--- config.mk ---
export PLATFORM = ihp-sg13g2
export DESIGN_NAME = saradc_sar_ctrl
export DESIGN_NICKNAME = d
export VERILOG_FILES = /design/src/rtl/saradc_sar_ctrl.sv
export SDC_FILE = /design/constraint.sdc
export NUM_CORES = 1
export LEC_CHECK = 0
export ABC_AREA = 1
export BUFFER_PORTS_ARGS = -buffer_cell sg13g2_buf_4
export CORE_ASPECT_RATIO = 1.2
export CORE_MARGIN = 25
export CORE_UTILIZATION = 25
export CTS_CLUSTER_DIAMETER = 40
export DETAILED_ROUTE_END_ITERATION = 16
export PLACE_DENSITY = 0.41
export SLEW_MARGIN = 20
export SYNTH_ARGS = -nofsm -noshare
export SYNTH_HDL_FRONTEND = slang
export SYNTH_SLANG_ARGS = --single-unit
export TNS_END_PERCENT = 100
--- constraint.sdc ---
create_clock -name clk -period 0.9 [get_ports clk]
set_input_delay 0.18 -clock clk [delete_from_list [all_inputs] [get_ports clk]]
set_output_delay 0.18 -clock clk [all_outputs]
set_load 0.05 [all_outputs]
--- src/rtl/saradc_sar_ctrl.sv ---
`default_nettype none
// ============================================================================
// Module   : saradc_sar_ctrl
// Brief    : SAR conversion controller - sample switch, cap-DAC bit trials,
//            comparator trigger/ready handshake, timeout and abort handling.
// Revision : 1.0
// ============================================================================
module saradc_sar_ctrl #(
  parameter int NBITS   = 8,
  parameter int SCW     = 4,
  parameter int TIMEOUT = 15
) (
  input  logic             clk,
  input  logic             rstn,
  input  logic             start,
  input  logic             abort,
  input  logic [SCW-1:0]   sample_cycles,
  input  logic             comp_out,
  input  logic             comp_rdy,
  output logic             sample,
  output logic             comp_trig,
  output logic [NBITS-1:0] dac_sel,
  output logic             busy,
  output logic [NBITS-1:0] result,
  output logic             result_valid,
  output logic             timeout_err
);

  localparam int c_IDX_W  = $clog2(NBITS);
  localparam int c_WCNT_W = $clog2(TIMEOUT + 1);

  typedef enum logic [2:0] {
    S_IDLE   = 3'd0,
    S_SAMPLE = 3'd1,
    S_TRIG   = 3'd2,
    S_WAIT   = 3'd3,
    S_DONE   = 3'd4
  } state_t;

  state_t               r_state, w_state;
  logic [SCW-1:0]       r_scnt, w_scnt, w_sc_load;
  logic [c_WCNT_W-1:0]  r_wcnt, w_wcnt;
  logic [c_IDX_W-1:0]   r_idx, w_idx, w_idx_m1;
  logic [NBITS-1:0]     w_dac, w_result;
  logic                 w_rv, w_terr, w_sample, w_trig, w_busy;

  always_ff @(posedge clk or negedge rstn) begin
    if (!rstn) begin
      r_state      <= S_IDLE;
      r_scnt       <= '0;
      r_wcnt       <= '0;
      r_idx        <= '0;
      sample       <= 1'b0;
      comp_trig    <= 1'b0;
      dac_sel      <= '0;
      busy         <= 1'b0;
      result       <= '0;
      result_valid <= 1'b0;
      timeout_err  <= 1'b0;
    end else begin
      r_state      <= w_state;
      r_scnt       <= w_scnt;
      r_wcnt       <= w_wcnt;
      r_idx        <= w_idx;
      sample       <= w_sample;
      comp_trig    <= w_trig;
      dac_sel      <= w_dac;
      busy         <= w_busy;
      result       <= w_result;
      result_valid <= w_rv;
      timeout_err  <= w_terr;
    end
  end

  always_comb begin
    w_state   = r_state;
    w_scnt    = r_scnt;
    w_wcnt    = r_wcnt;
    w_idx     = r_idx;
    w_idx_m1  = r_idx - 1'b1;
    w_dac     = dac_sel;
    w_result  = result;
    w_rv      = 1'b0;
    w_terr    = timeout_err;
    w_sc_load = (sample_cycles == '0) ? SCW'(1) : sample_cycles;

    case (r_state)
      S_IDLE, S_DONE: begin
        w_dac = '0;
        if (start) begin
          w_state = S_SAMPLE;
          w_scnt  = w_sc_load;
          w_terr  = 1'b0;
        end else begin
          w_state = S_IDLE;
        end
      end
      S_SAMPLE: begin
        if (r_scnt <= SCW'(1)) begin
          w_state            = S_TRIG;
          w_dac              = '0;
          w_dac[NBITS-1]     = 1'b1;
          w_idx              = c_IDX_W'(NBITS - 1);
        end else begin
          w_scnt = r_scnt - 1'b1;
        end
      end
      S_TRIG: begin
        w_state = S_WAIT;
        w_wcnt  = c_WCNT_W'(1);
      end
      S_WAIT: begin
        // A missing ready at the timeout limit is decided as "vin below DAC".
        if (comp_rdy || (r_wcnt >= c_WCNT_W'(TIMEOUT))) begin
          w_dac[r_idx] = comp_rdy & comp_out;
          if (!comp_rdy) begin
            w_terr = 1'b1;
          end
          if (r_idx != '0) begin
            w_dac[w_idx_m1] = 1'b1;
            w_idx           = w_idx_m1;
            w_state         = S_TRIG;
          end else begin
            w_result = w_dac;
            w_rv     = 1'b1;
            w_dac    = '0;
            w_state  = S_DONE;
          end
        end else begin
          w_wcnt = r_wcnt + 1'b1;
        end
      end
      default: w_state = S_IDLE;
    endcase

    if (abort) begin
      w_state  = S_IDLE;
      w_dac    = '0;
      w_rv     = 1'b0;
      w_result = result;
      w_terr   = timeout_err;
    end

    w_sample = (w_state == S_SAMPLE);
    w_trig   = (w_state == S_TRIG);
    w_busy   = (w_state == S_SAMPLE) || (w_state == S_TRIG) || (w_state == S_WAIT);
  end

endmodule
`default_nettype wire

==> results of run 1 <==
## logic make-up after synthesis
family,synth area share
xor+xnor,0.004317
flops,0.4954
buf+inv,0.06476
compound gates,0.07825
simple gates,0.3573
## metal layers
layer   vias up  routed length (um)
Metal5        -                   0
Metal4        0                 174
Metal3       32                3361
Metal2      823                4386
Metal1     1057                   -
## final cells by class
type                            count  share of cell area
Multi-Input combinational cell    169              0.3239
Clock inverter                      6            0.006501
Clock buffer                       10             0.02745
Timing Repair Buffer              124              0.2719
Inverter                           25             0.03539
Sequential cell                    34              0.3348
## where the power goes
part	total (mW)	internal (mW)	switching, mW
logic	1.69	0.843	0.850
registers	2.49	2.38	0.106
clock network	0.798	0.399	0.399
## metrics by stage
step	hold slack, ns	area, um2
after floorplan	0.2327	3397
after global placement	0.2806	4373
after detailed placement	0.2844	4373
after CTS	0.1241	4823
after global routing	0.1082	5024
final	0.1367	5024
## layout by cell type (no fill, tap or decap), drive strengths merged
cell type | Yosys | routed
buf | 4 | 134
nand2 | 58 | 58
dfrbpq | 34 | 34
inv | 25 | 31
nand3 | 29 | 29
nor2 | 18 | 18
o21ai | 16 | 16
a21oi | 13 | 13
nor3 | 11 | 11
nand2b | 7 | 7
and2 | 5 | 5
nor2b | 5 | 5
nand4 | 3 | 3
nand3b | 2 | 2
nor4 | 1 | 1
xnor2 | 1 | 1
## flip-flops by register name (all words and copies together), names as in the netlist
signal	count
comp_trig	1
r_wcnt	4
r_idx	3
busy	1
dac_sel	8
timeout_err	1
r_scnt	4
sample	1
result	8
r_state	3
## worst register-to-register path, delay by kind of cell (launching register included)
kind / cells / stage delay (ns)
buffers and inverters: 4 / 0.30
DFF: 1 / 0.20
and+or+nand+nor: 6 / 0.38
## worst paths after layout
| kind | startpoint | endpoint |
|---|---|---|
| max | r_state[2] | dac_sel[3] |
| min | rstn | r_scnt[3] |
| max reg2reg | r_state[2] | dac_sel[3] |
| min reg2reg | result[3] | result[3] |
| max in group asynchronous | rstn | dac_sel[7] |
| min in group clk | sample_cycles[3] | r_scnt[3] |
## repair_timing
| item | CTS | global route |
|---|---|---|
| gates resized for setup | 36 | 33 |
| endpoints found under the setup margin | 34 | 34 |
| hold buffers | 0 | 0 |
| pin swaps | 24 | 14 |
| setup buffers | 16 | 7 |
## Yosys cell counts
cell and number:
nand2_1 48, dfrbpq_1 34, nand3_1 29, inv_1 21, o21ai_1 16, nor2_1 15
a21oi_1 13, nand2_2 10, nor3_1 10, nand2b_1 6, and2_1 5, nor2b_1 4
inv_2 3, nand4_1 3, nor2_2 3, buf_8 2, nand3b_1 2, buf_2 1
buf_4 1, inv_4 1, nand2b_2 1, nor2b_2 1, nor3_2 1, nor4_1 1
xnor2_1 1
==> flow_summary_export.csv, run 1 <==
group,metric,value,unit
outcome,status,"finished, violations left",
outcome,violations,"negative setup slack",
cts,clock_sinks,34,
cts,cts_buffers,9,
timing,worst_slew_pin_slew,0.2127,ns
worst_setup_path,max_stage_delay,0.20,ns
cts,path_clk_slew,0.04,ns
final_layout,regArea,1682,um2
timing,drv_fanout,0,
detailed_routing,avgRoutedWirePerCell,21.52,um
cts,cts_tree,"done",
place,dp_hpwl,6.232,mm
timing,final-hold-violation-count,0,
timing,post-route-period-util,1.114,
detailed_routing,via_count,1912,
power_and_ir_drop,leakagePower,527.3,nW
detailed_routing,first_iter_violations,70,
final_layout,antenna_cells,0,
worst_setup_path,cp.arrival,1.11,ns
worst_setup_path,end_kind,"register",
global_routing,grt_pass1_vias,2015,
global_routing,use_metal3,0.06207,
worst_setup_path,rrSetupSlack,-0.10,ns
synthesis,syn_inst,232,
global_routing,use_metal4,0,
final_layout,area_delta_synth_final,49.43,%
floorplanning,core-area,13110,um2
global_routing,grt_pass1_wl,12.58,mm
detailed_routing,vias_per_cell,5.196,
timing,finalSetupTns,-2.112,ns
synthesis,syn_nets,242,
synthesis,synth_top_area_frac,0.4954,
floorplanning,tap_cells,0,
synthesis,yosysWarnings,1,
cts,max-clock-path-buffers,2,
synthesis,synth_top_area_cell,"dfrbpq_1",
floorplanning,fp.dieW,155.9,um
worst_setup_path,cp_top_family,"simple AND/OR/NAND/NOR gates",
worst_setup_path,start_kind,"register",
worst_setup_path,critPathMostFrequentCell,"nand3_1",
floorplanning,start_util,0.2564,
floorplanning,ios,31,
timing,slew_viol_final,0,
timing,report.final.setup_viol,32,
timing,fmax,0.9971,GHz
timing,setup_slack,-0.1029,ns
synthesis,ys_seq_elements,34,
synthesis,synth.avg_cell_area,14.49,um2
worst_setup_path,crit_type,"reg2reg",
detailed_routing,drt-total-wl,7.921,mm
global_routing,grt_usage,0.04122,
final_layout,final_util,0.3831,
global_routing,overflow,0,
worst_setup_path,crit_slowest_cell,"dfrbpq_2",
floorplanning,die_height,177.0,um
hold_path,hp-class,"in2async",
power_and_ir_drop,power_density,991.4,nW/um2
final_layout,drive_above_1_share,0.3614,
timing,min_period,1.003,ns
floorplanning,rows,33,
power_and_ir_drop,finalPower,4.981,mW
worst_setup_path,path_max_fanout,7,
final_layout,fillers,906,
final_layout,multiInputGateArea,1628,um2
worst_setup_path,cp_num_buf_inv,4,
final_layout,fin_cells,368,
timing,finalClockSkew,0.006334,ns
synthesis,synth.cell_area,3362,um2
global_routing,antenna_found_initial,0,
cts,htreeDepth,3,
global_routing,metal2_usage,0.1080,
global_routing,grt_busiest_layer,"Metal2",
synthesis,ys_seq_area_frac,0.4954,
timing,rsz0062_at_grt,"true",
detailed_routing,drcViolationCount,0,
place,pre_cts_slack,-0.2051,ns
global_routing,grt_max_degree,9,
floorplanning,die_area,27590,um2
worst_setup_path,worstPathRequired,1.01,ns
worst_setup_path,rr_worst_depth,10,
cts,cts_root_buf,"buf_4",
detailed_routing,drtAntennaViolNets,0,
timing,slew-limit-headroom,0.9152,
synthesis,ys_types,25,
cts,insertion_delay,0.23,ns
place,port_buffers,30,
power_and_ir_drop,max-vdd-ir-drop,9589,uV
synthesis,synthTopCellsByArea,"dfrbpq_1 50%, nand2_1 10%, nand3_1 7.8%",
place,dp.cells,332,
worst_setup_path,path_cells,"inv_4 -> nand3_1 -> buf_4 -> nor2_2 -> nand2_2 -> nand3_1 -> buf_8 -> buf_8 -> nand3_1 -> nand2_1",
worst_setup_path,cp_num_cells,10,
detailed_routing,drtPass1Iterations,4,
final_layout,nets,373,
place,gp_congestion,0.4868,
flow_run,max_cap_viol_count,0,
Power figures use the tool's default switching activity.
==> run 2: changes to the inputs <==
--- a/config.mk
+++ b/config.mk
@@ -12,7 +12,7 @@
 export CORE_UTILIZATION = 25
 export CTS_CLUSTER_DIAMETER = 40
 export DETAILED_ROUTE_END_ITERATION = 16
-export PLACE_DENSITY = 0.41
+export PLACE_DENSITY = 0.39
 export SLEW_MARGIN = 20
 export SYNTH_ARGS = -nofsm -noshare
 export SYNTH_HDL_FRONTEND = slang
==> constraint.sdc (replaced) <==
create_clock -name clk -period 1.05 [get_ports clk]
set_input_delay 0.21 -clock clk [delete_from_list [all_inputs] [get_ports clk]]
set_output_delay 0.21 -clock clk [all_outputs]
set_load 0.05 [all_outputs]
==> flow_summary_export.csv, run 2 (synthesis gave the netlist of run 1 again) <==
group,metric,value,unit
outcome,status,"completed",
global_routing,grt_usage,0.03984,
worst_setup_path,rr_worst_depth,9,
worst_setup_path,cp_top_family,"simple AND/OR/NAND/NOR gates",
timing,slew_viol_final,0,
power_and_ir_drop,finalPower,3.770,mW
final_layout,drive_above_1_share,0.2880,
place,dp_hpwl,5.923,mm
cts,path_clk_slew,0.04,ns
global_routing,grt_pass1_vias,1895,
cts,htreeDepth,3,
worst_setup_path,cp_num_cells,9,
worst_setup_path,startpoint,"r_state[2]",
global_routing,overflow,0,
timing,slew-limit-headroom,0.9021,
cts,hold_buffers,0,
final_layout,stdcell_area,4331,um2
floorplanning,start_util,0.2564,
final_layout,antenna_cells,0,
global_routing,antenna_found_initial,0,
timing,min_period,1.031,ns
worst_setup_path,path_max_fanout,4,
detailed_routing,via_count,1701,
detailed_routing,drtPass1Iterations,4,
worst_setup_path,r2r-start,"r_state[2]",
flow_run,max_cap_viol_count,0,
global_routing,grt_pass1_wl,11.99,mm
place,port_buffers,30,
final_layout,nets,322,
detailed_routing,avgRoutedWirePerCell,23.98,um
worst_setup_path,crit_slowest_cell,"dfrbpq_2",
cts,max-clock-path-buffers,2,
timing,timing.hold.ws,0.1362,ns
worst_setup_path,cp_num_buf_inv,4,
cts,cts_buffers,9,
timing,finalClockSkew,0.004382,ns
cts,clock_sinks,34,
timing,drv_fanout,0,
floorplanning,core-area,13110,um2
worst_setup_path,max_stage_delay,0.20,ns
power_and_ir_drop,max-vdd-ir-drop,6156,uV
final_layout,final_cell_mix,"44 x nand2_1, 40 x buf_4, 30 x dfrbpq_1, 30 x buf_1, 29 x nand3_1",
final_layout,area_delta_synth_final,28.82,%
detailed_routing,drcViolationCount,0,
timing,post-route-period-util,0.9818,
worst_setup_path,rrSetupSlack,0.02,ns
worst_setup_path,path_cells,"inv_4 -> nand3_1 -> buf_2 -> inv_2 -> nand2_2 -> nor2_2 -> nand2_2 -> buf_2 -> o21ai_1",
power_and_ir_drop,leakagePower,560.8,nW
cts,cts_root_buf,"buf_4",
timing,worst_slew_pin_slew,0.2455,ns
floorplanning,fp.dieW,155.9,um
final_layout,top_regs,"dac_sel x8, result x8",
floorplanning,die_height,177.0,um
detailed_routing,drtAntennaViolNets,0,
final_layout,mostFrequentLayoutCell,"nand2_1",
cts,insertion_delay,0.23,ns
worst_setup_path,endpoint,"result[5]",
detailed_routing,drt-total-wl,7.579,mm
cts,cts_tree,"done",
worst_setup_path,worstReg2RegEnd,"result[5]",
worst_setup_path,worstPathRequired,1.15,ns
floorplanning,ios,31,
detailed_routing,vias_per_cell,5.383,
timing,finalSetupTns,0,ns
final_layout,fillers,914,
worst_setup_path,cp.arrival,1.13,ns
timing,final-hold-violation-count,0,
place,gp_congestion,0.4892,
timing,rsz0062_at_grt,"true",
worst_setup_path,end_kind,"register",
place,placed_cell_area,4008,um2
floorplanning,die_area,27590,um2
global_routing,grt_max_degree,9,
worst_setup_path,crit_type,"reg2reg",
hold_path,min-delay-start,"abort",
detailed_routing,first_iter_violations,66,
hold_path,hp-class,"in2reg",
timing,fmax,0.9700,GHz
timing,report.final.setup_viol,0,
floorplanning,rows,33,
worst_setup_path,start_kind,"register",
floorplanning,tap_cells,0,
power_and_ir_drop,power_density,870.5,nW/um2
[run 2: changes by cell type in the layout (fill, tap and decap cells not counted), sizes merged]
| cell | before | now |
|---|---|---|
| buf | 134 | 82 |
[run 2: worst reg2reg max path, delay by kind of cell (launching register included)]
family                 cells  stage delay, ns
buffers and inverters      4            0.31
AOI/OAI and AO/OA          1            0.08
DFF                        1            0.20
and+or+nand+nor            4            0.31
[run 2: cell type report]
cell class / count / area, um2 / area share
Sequential cell: 34 / 1673 / 0.3863
Inverter: 25 / 150.6 / 0.03477
Multi-Input combinational cell: 169 / 1553 / 0.3586
Clock buffer: 9 / 130.6 / 0.03016
Timing Repair Buffer: 73 / 791.1 / 0.1827
Clock inverter: 6 / 32.66 / 0.007541
[run 2: report_power, final]
part	switching, mW	internal (mW)
clock network	0.346	0.331
registers	0.107	2.03
logic	0.577	0.381
total	1.03	2.74
[run 2: repair_timing]
| item | CTS | global route |
|---|---|---|
| setup endpoints to repair | 14 | 25 |
| resized for setup | 5 | 21 |
| pin swaps | 1 | 11 |
| setup buffers | 2 | 6 |
[run 2: worst min-delay path by stage]
stage                  to  slack, ns  cells past startpoint
2_1_floorplan        busy       0.26                      1
3_3_place_gp    result[2]       0.28                      2
3_5_place_dp    result[0]       0.28                      2
4_1_cts        r_state[1]       0.13                      2
5_1_grt        r_state[1]       0.11                      2
6_report       r_state[0]       0.14                      2
[run 2: stage by stage]
step                std cells  setup slack (ns)    util
floorplan                 232           0.02869       -
global placement          294          -0.03818  0.3057
detailed placement        294          -0.03524  0.3057
CTS                       311         0.0003052  0.3209
global route              316          -0.06536  0.3303
finish                    316           0.01912  0.3303
[run 2: routing by layer]
metal / up-vias / wire length, um / global-route usage
Metal5: - / 0 / 0
Metal1: 961 / - / -
Metal2: 730 / 4149 / 0.09904
Metal4: 0 / 25 / 0
Metal3: 10 / 3404 / 0.06412
==> run 3: changes to the inputs <==
--- a/config.mk
+++ b/config.mk
@@ -9,10 +9,10 @@
 export BUFFER_PORTS_ARGS = -buffer_cell sg13g2_buf_4
 export CORE_ASPECT_RATIO = 1.2
 export CORE_MARGIN = 25
-export CORE_UTILIZATION = 25
+export CORE_UTILIZATION = 55
 export CTS_CLUSTER_DIAMETER = 40
 export DETAILED_ROUTE_END_ITERATION = 16
-export PLACE_DENSITY = 0.39
+export PLACE_DENSITY = 0.77
 export SLEW_MARGIN = 20
 export SYNTH_ARGS = -nofsm -noshare
 export SYNTH_HDL_FRONTEND = slang
==> flow_summary_export.csv, run 3 (synthesis gave the netlist of run 1 again) <==
group,metric,value,unit
outcome,status,"completed",
worst_setup_path,end_kind,"register",
place,placed_cell_area,3948,um2
cts,clock_sinks,34,
final_layout,fin_cells,312,
final_layout,area_delta_synth_final,28.01,%
place,dp.cells,283,
cts,htreeDepth,3,
global_routing,antenna_found_initial,0,
final_layout,fillers,293,
timing,setup_slack,0.04683,ns
timing,slew-limit-headroom,0.9103,
detailed_routing,via_count,1715,
detailed_routing,drt-total-wl,6.283,mm
timing,timing.hold.ws,0.1446,ns
power_and_ir_drop,power_density,877.0,nW/um2
timing,finalSetupTns,0,ns
worst_setup_path,start_kind,"register",
hold_path,hp-class,"in2reg",
detailed_routing,wl_metal4,207,um
place,gp_congestion,0.5086,
power_and_ir_drop,leakagePower,122.9,nW
global_routing,grt_max_degree,9,
power_and_ir_drop,max-vdd-ir-drop,13900,uV
timing,final-hold-violation-count,0,
timing,post-route-period-util,0.9554,
floorplanning,fp.dieW,121.4,um
cts,max-clock-path-buffers,2,
place,pre_cts_slack,-0.02217,ns
final_layout,top_regs,"dac_sel x8, result x8",
detailed_routing,metal2Wirelength,3.717,mm
detailed_routing,first_iter_violations,77,
timing,fmax,0.9968,GHz
detailed_routing,drcViolationCount,0,
final_layout,final_util,0.7335,
timing,report.final.setup_viol,0,
detailed_routing,avgRoutedWirePerCell,20.14,um
global_routing,grt_usage,0.05557,
floorplanning,die_area,16460,um2
final_layout,final_cell_mix,"42 x nand2_1, 40 x buf_4, 29 x nand3_1, 29 x buf_1, 28 x dfrbpq_1",
worst_setup_path,path_max_fanout,8,
cts,insertion_delay,0.22,ns
place,dp_hpwl,4.950,mm
global_routing,overflow,0,
detailed_routing,vias_per_cell,5.497,
floorplanning,ios,31,
final_layout,antenna_cells,0,
detailed_routing,drtAntennaViolNets,0,
flow_run,max_cap_viol_count,0,
floorplanning,tap_cells,0,
cts,cts_root_buf,"buf_4",
floorplanning,start_util,0.5730,
timing,drv_fanout,0,
global_routing,grt_pass1_wl,9.900,mm
floorplanning,core-area,5868,um2
final_layout,stdcell_area,4304,um2
cts,path_clk_slew,0.04,ns
power_and_ir_drop,finalPower,3.774,mW
cts,cts_buffers,9,
timing,slew_viol_final,0,
detailed_routing,wl_metal3,2.359,mm
worst_setup_path,worstPathRequired,1.14,ns
global_routing,grt_pass1_vias,1638,
timing,finalClockSkew,0.007096,ns
timing,min_period,1.003,ns
floorplanning,die_height,135.6,um
final_layout,nets,318,
floorplanning,rows,22,
worst_setup_path,cp.arrival,1.09,ns
timing,rsz0062_at_grt,"true",
cts,cts_tree,"done",
final_layout,mostFrequentLayoutCell,"nand2_1",
worst_setup_path,crit_type,"reg2reg",
timing,worst_slew_pin_slew,0.2249,ns
detailed_routing,drtPass1Iterations,4,
place,port_buffers,30,
final_layout,drive_above_1_share,0.2949,
## run 3: cell types whose count changed in the layout (fill, tap and decap cells not counted), sizes merged
cell,before,now
buf,82,78
## run 3: worst max-delay path, cell delays in order (launching register included)
cell and delay, ns:
dfrbpq_2 0.21, inv_4 0.03, nand3_1 0.08, buf_4 0.10, inv_2 0.04, nand2_2 0.05
nor2_2 0.07, nand2_2 0.11, buf_8 0.12, o21ai_1 0.08
## run 3: worst paths after layout
| path | to | depth (start not counted) | slack [ns] | from |
|---|---|---|---|---|
| setup / recovery | result[6] | 9 | 0.05 | r_state[2] |
| hold / removal | busy | 2 | 0.14 | abort |
| setup reg to reg | result[6] | 9 | 0.05 | r_state[2] |
| hold reg to reg | result[1] | 2 | 0.29 | result[1] |
| max in group asynchronous | result[0] | 2 | 0.55 | rstn |
| min in group asynchronous | r_wcnt[1] | 1 | 0.20 | rstn |
## run 3: timing repair
item | CTS | global route
pin swaps | 1 | 15
endpoints found under the setup margin | 3 | 27
gates resized for setup | 1 | 25
hold buffers | 0 | 0
setup buffers | 1 | 14
endpoints found under the hold margin | 0 | 0
## run 3: final cells by class
cell class	instances	area (um2)	area share
sequential	34	1677	0.3895
multi-input combinational	169	1539	0.3575
timing repair buffer	69	771.1	0.1792
inverter	25	154.2	0.03583
clock buffer	9	130.6	0.03035
clock inverter	6	32.66	0.007589
## run 3: layer usage
layer   up-vias  share of wire  GRT usage
Metal3       45           0.38    0.08088
Metal2      729           0.59     0.1492
Metal1      941              -          -
Metal5        -              0          0
Metal4        0          0.033          0
## run 3: where the power goes
group	internal [mW]	total, mW	switching, mW
clock	0.331	0.644	0.313
combinational	0.406	0.980	0.573
sequential	2.04	2.15	0.110
total	2.78	3.77	0.996
